<file path="src/rtl/io_cond_pkg.sv">
// Shared sizes and defaults for the board input conditioning block.
// Switch channels sit in the low bits of the combined channel vector; buttons sit above them.
package io_cond_pkg;

  localparam int N_SW             = 32;
  localparam int N_BTN            = 4;
  localparam int N_CH             = N_SW + N_BTN;
  localparam int CNT_W            = 4;
  localparam int PRE_W            = 16;
  localparam int DEF_TICK_DIV     = 50000;
  localparam int DEF_STABLE_TICKS = 4;

endpackage

</file>
<file path="src/rtl/io_input_cond_db_channel.sv">
// One debounce channel: a two-flop synchronizer, then a tick-qualified mismatch counter.
// The counter decides when the debounced level may follow the synchronized input.
module db_channel
  import io_cond_pkg::*;
#(
  parameter int STABLE_TICKS = DEF_STABLE_TICKS
) (
  input  logic i_clk,
  input  logic rst,
  input  logic i_tick,
  input  logic i_raw,
  output logic o_deb
);

  localparam logic [CNT_W-1:0] CNT_LAST = CNT_W'(STABLE_TICKS - 1);

  logic             s1_q;
  logic             s2_q;
  logic             deb_q;
  logic             deb_d;
  logic [CNT_W-1:0] cnt_q;
  logic [CNT_W-1:0] cnt_d;

  // Any cycle where the input agrees with the level discards a partial count.
  always_comb begin
    deb_d = deb_q;
    cnt_d = cnt_q;
    if (s2_q == deb_q) begin
      cnt_d = '0;
    end else if (i_tick) begin
      if (cnt_q == CNT_LAST) begin
        deb_d = s2_q;
        cnt_d = '0;
      end else begin
        cnt_d = cnt_q + CNT_W'(1);
      end
    end
  end

  always_ff @(posedge i_clk) begin
    if (!rst) begin
      s1_q  <= 1'b0;
      s2_q  <= 1'b0;
      deb_q <= 1'b0;
      cnt_q <= '0;
    end else begin
      s1_q  <= i_raw;
      s2_q  <= s1_q;
      deb_q <= deb_d;
      cnt_q <= cnt_d;
    end
  end

  assign o_deb = deb_q;

endmodule

</file>
<file path="src/rtl/io_input_cond.sv">
// Conditions the board switches and buttons for the CPU: synchronize, debounce,
// and produce registered edge pulses. One prescaler paces all 36 channels.
module io_input_cond
  import io_cond_pkg::*;
#(
  parameter int TICK_DIV       = DEF_TICK_DIV,
  parameter int STABLE_TICKS   = DEF_STABLE_TICKS,
  parameter bit BTN_ACTIVE_LOW = 1'b1
) (
  input  logic             i_clk,
  input  logic             rst,
  input  logic [N_SW-1:0]  i_sw_raw,
  input  logic [N_BTN-1:0] i_btn_raw,
  output logic [N_SW-1:0]  o_sw,
  output logic [N_BTN-1:0] o_btn,
  output logic [N_BTN-1:0] o_btn_press,
  output logic [N_BTN-1:0] o_btn_release,
  output logic             o_sw_chg
);

  localparam logic [PRE_W-1:0] PRE_LAST = PRE_W'(TICK_DIV - 1);

  logic [PRE_W-1:0] pre_q;
  logic [PRE_W-1:0] pre_d;
  logic             tick;
  logic [N_CH-1:0]  raw_ch;
  logic [N_CH-1:0]  deb_ch;

  logic [N_SW-1:0]  sw_prev_q;
  logic [N_BTN-1:0] btn_prev_q;
  logic [N_BTN-1:0] press_q;
  logic [N_BTN-1:0] press_d;
  logic [N_BTN-1:0] release_q;
  logic [N_BTN-1:0] release_d;
  logic             chg_q;
  logic             chg_d;

  assign tick  = (pre_q == PRE_LAST);
  assign pre_d = tick ? '0 : pre_q + PRE_W'(1);

  // Buttons are normalised to active-high before they reach the synchronizers.
  assign raw_ch = {i_btn_raw ^ {N_BTN{BTN_ACTIVE_LOW}}, i_sw_raw};

  for (genvar g = 0; g < N_CH; g++) begin : g_ch
    db_channel #(
      .STABLE_TICKS(STABLE_TICKS)
    ) u_ch (
      .i_clk (i_clk),
      .rst   (rst),
      .i_tick(tick),
      .i_raw (raw_ch[g]),
      .o_deb (deb_ch[g])
    );
  end

  // Edges are found against a one-cycle-old copy of the debounced levels.
  always_comb begin
    press_d   = deb_ch[N_CH-1:N_SW] & ~btn_prev_q;
    release_d = ~deb_ch[N_CH-1:N_SW] & btn_prev_q;
    chg_d     = |(deb_ch[N_SW-1:0] ^ sw_prev_q);
  end

  always_ff @(posedge i_clk) begin
    if (!rst) begin
      pre_q      <= '0;
      sw_prev_q  <= '0;
      btn_prev_q <= '0;
      press_q    <= '0;
      release_q  <= '0;
      chg_q      <= 1'b0;
    end else begin
      pre_q      <= pre_d;
      sw_prev_q  <= deb_ch[N_SW-1:0];
      btn_prev_q <= deb_ch[N_CH-1:N_SW];
      press_q    <= press_d;
      release_q  <= release_d;
      chg_q      <= chg_d;
    end
  end

  assign o_sw          = deb_ch[N_SW-1:0];
  assign o_btn         = deb_ch[N_CH-1:N_SW];
  assign o_btn_press   = press_q;
  assign o_btn_release = release_q;
  assign o_sw_chg      = chg_q;

endmodule

</file>
<file path="config.mk">
export PLATFORM = ihp-sg13g2
export DESIGN_NAME = io_input_cond
export DESIGN_NICKNAME = d
export VERILOG_FILES = /design/src/rtl/io_cond_pkg.sv /design/src/rtl/io_input_cond_db_channel.sv /design/src/rtl/io_input_cond.sv
export SDC_FILE = /design/constraint.sdc
export NUM_CORES = 1
export LEC_CHECK = 0
export BUFFER_PORTS_ARGS = -buffer_cell sg13g2_buf_2
export CAP_MARGIN = 20
export CORE_ASPECT_RATIO = 0.7
export CORE_MARGIN = 17
export CORE_UTILIZATION = 54
export CTS_CLUSTER_SIZE = 8
export DETAILED_ROUTE_END_ITERATION = 8
export PLACE_DENSITY_LB_ADDON = 0.1
export SETUP_SLACK_MARGIN = 0.2
export SYNTH_ARGS = -nofsm -noshare
export SYNTH_HDL_FRONTEND = slang
export SYNTH_HIERARCHICAL = 1
export SYNTH_SLANG_ARGS = --single-unit
export TNS_END_PERCENT = 100
</file>
<file path="constraint.sdc">
create_clock -name i_clk -period 10.2 [get_ports i_clk]
set_input_delay 0.51 -clock i_clk [delete_from_list [all_inputs] [get_ports i_clk]]
set_output_delay 0.51 -clock i_clk [all_outputs]
set_load 0.02 [all_outputs]
</file>
==> out/metrics.cfg <==
[power]
seq_power_share_pct=62.1
comb_power_share_pct=1.5
swShare_pct=13.56
internal_power_mw=2.337
p_per_area_nw_per_um2=88.63
p_switching_mw=0.3669
leakagePower_nw=1123
ir_drop_mv=1.751
clkPwrFrac_pct=36.4

[global_route]
overflow=0
grt_pass1_wl_um=53380
antenna_found_initial=0
gr-usage-all-layers_pct=6.834
grt_max_degree=9
grt_pass1_vias=8863

[timing]
fin_crit_ps=2699
maxSlewHeadroom_pct=73.64
holdWs_ps=257.9
rsz0062_at_grt=false
fin_crit_sh_pct=26.46
hold_viol_final=0
fmax_ghz=0.3706
worstMarginPinSlew_ps=660.9
fanout_violations=0
finalSetupViolCount=0
fin_tns_setup_ps=0
fin_skew_ps=6.178
finalMaxSlewViolations=0

[logic_synthesis]
yosysSeqAreaShare_pct=60.57
netlist_area_um2=25320
synthDistinctLibCells=25
postSynthAreaPerCell_um2=20.45
syn_inst=1238
synth_flop_cell=dfrbpq_1
ys_ff_latch=313
ys_warn_count=39

[detailed_routing]
wire_per_inst_um=18.77
totalWireLength_um=31930
antenna_left=0
wl_metal2_um=18220
metal3_length_um=13490
dr.pass1.iters=4
vias_per_cell=4.873
vias=8289
drc_errors=0
wl_metal4_um=206
drt-initial-drc-count=261

[cts]
cts_tree=done
h-tree-depth=3
clk_path_buf_depth=3
cts_setup_buffers=0
worstSkewPairLatency_ps=300
cts_buffers=49
cts_sinks=313
ctsHoldBuffers=0
ctsResizeCount=0
path_clk_slew_ps=20
root_buffer=buf_8

[setup_path]
r2r_cells=12
cp_max_fo=8
worst_setup_path_end_kind=register
start_kind=register
worst_ep_required_time_ps=10380
worstPathArrival_ps=2880
critical_path_class=register to register

[run]
cap_violations=0

[placement]
io_buffers=82
gp_congestion=0.4717
dp_hpwl_um=24020

[floorplan]
die_area_um2=63000
design.core.area_um2=45880
rows=47
die_w_um=292.8
initial_core_util_pct=55.18
tap_cells=0
die_h_um=215.2
num_io_pins=83

[final_layout]
nNetsFinal=1739
syn_to_final_growth_pct=20.58
multi_input_area_um2=9598
diodes=0
ff_latch_area_um2=15330
drive_gt1_share_pct=9.994
fillCellCount=2203

[status]
status=completed

[hold_path]
holdPathStages=1
hp-class=register to register

cell usage after synthesis, types with 12 or more instances:
master	n	share of area, %
dfrbpq_1	313	61
xor2_1	112	6.4
mux2_1	72	5.2
nor2_1	127	3.6
and2_1	184	6.6
nand4_1	49	2.1
nand3_1	41	1.5
inv_1	12	0.26
xnor2_1	78	4.5
nor3_2	36	2.3
nand2_1	77	2.2
nor2b_1	72	2.6
tiehi	37	1.1
cell usage in the layout, fill, tap and decap left out:
master and instances:
a21o_1 1, a21oi_1 2, and2_1 184, and4_2 1, buf_1 60, buf_16 41, buf_2 82, buf_8 9
dfrbpq_1 313, inv_1 13, mux2_1 72, nand2_1 77, nand2b_1 1, nand3_1 41, nand4_1 49, nor2_1 127
nor2b_1 72, nor3_1 7, nor3_2 36, nor4_1 5, nor4_2 1, o21ai_1 1, or2_1 2, or4_1 1
tiehi 313, xnor2_1 78, xor2_1 112
per-stage QoR:
| stage | area, um^2 | setup slack, ps | utilization [%] | power (mW) | std cells |
|---|---|---|---|---|---|
| after floorplan | 27320 | 2005 | - | 1.717 | 1514 |
| after global placement | 28450 | 7536 | 62.01 | 1.733 | 1650 |
| after detailed placement | 28450 | 7458 | 62.01 | 1.734 | 1650 |
| after CTS | 30530 | 7447 | 66.53 | 2.725 | 1701 |
| after global routing | 30530 | 7192 | 66.53 | 2.774 | 1701 |
| final | 30530 | 7501 | 66.53 | 2.705 | 1701 |
sequential cells by signal, indices dropped and copies added, names as in the netlist:
signal	flops
btn_prev_q	4
g_ch.u_ch/cnt_q	144
o_sw_chg	1
sw_prev_q	32
g_ch.u_ch/s1_q	36
o_btn_press	4
g_ch.u_ch/s2_q	36
g_ch.u_ch/o_deb	36
pre_q	16
o_btn_release	4
worst max-delay path, cell delays in order, from the launching register on:
cell and delay, ps:
dfrbpq_1 200, or2_1 130, nor2_1 70, nand4_1 130
nor4_1 570, buf_1 270, buf_1 170, buf_1 200
buf_1 180, buf_1 210, nand3_1 170, nor3_2 100
mux2_1 170
area by class of cell:
class,instances,share of cell area (%)
clock buffer,50,6.788
multi-input combinational,870,31.44
clock inverter,1,0.01783
timing repair buffer,142,3.864
tie,313,7.442
sequential,313,50.23
inverter,12,0.2140
worst paths after layout:
path                           start                 end  slack (ps)
setup reg to reg           pre_q[10]  g_ch[1].u_ch/o_deb        7500
hold / removal    g_ch[23].u_ch/s1_q  g_ch[23].u_ch/s2_q         260
setup / recovery           pre_q[10]  g_ch[1].u_ch/o_deb        7500
hold reg to reg   g_ch[23].u_ch/s1_q  g_ch[23].u_ch/s2_q         260
routing by layer:
metal | vias up | global-route usage (%) | part of all wire, %
Metal1 | 4899 | - | -
Metal2 | 3338 | 17.02 | 57
Metal3 | 50 | 10.97 | 42
Metal4 | 2 | 0.006925 | 0.65
Metal5 | - | 0 | 0.022
cell families after synthesis:
group	count (synthesis)	share of synthesized area, %
xor+xnor	190	10.89
simple gates	604	21.70
other cells	37	1.061
flops	313	60.57
compound gates	4	0.1577
buf+inv	18	0.4587
mux	72	5.160
power groups by stage:
stage | clock network (mW) | registers, mW | logic [mW]
floorplan | 0 | 1.69 | 0.0244
global placement | 0 | 1.69 | 0.0393
detailed placement | 0 | 1.69 | 0.0397
CTS | 1.00 | 1.68 | 0.0400
global route | 1.05 | 1.68 | 0.0482
finish | 0.983 | 1.68 | 0.0411
(Power assumes the default switching activity.)
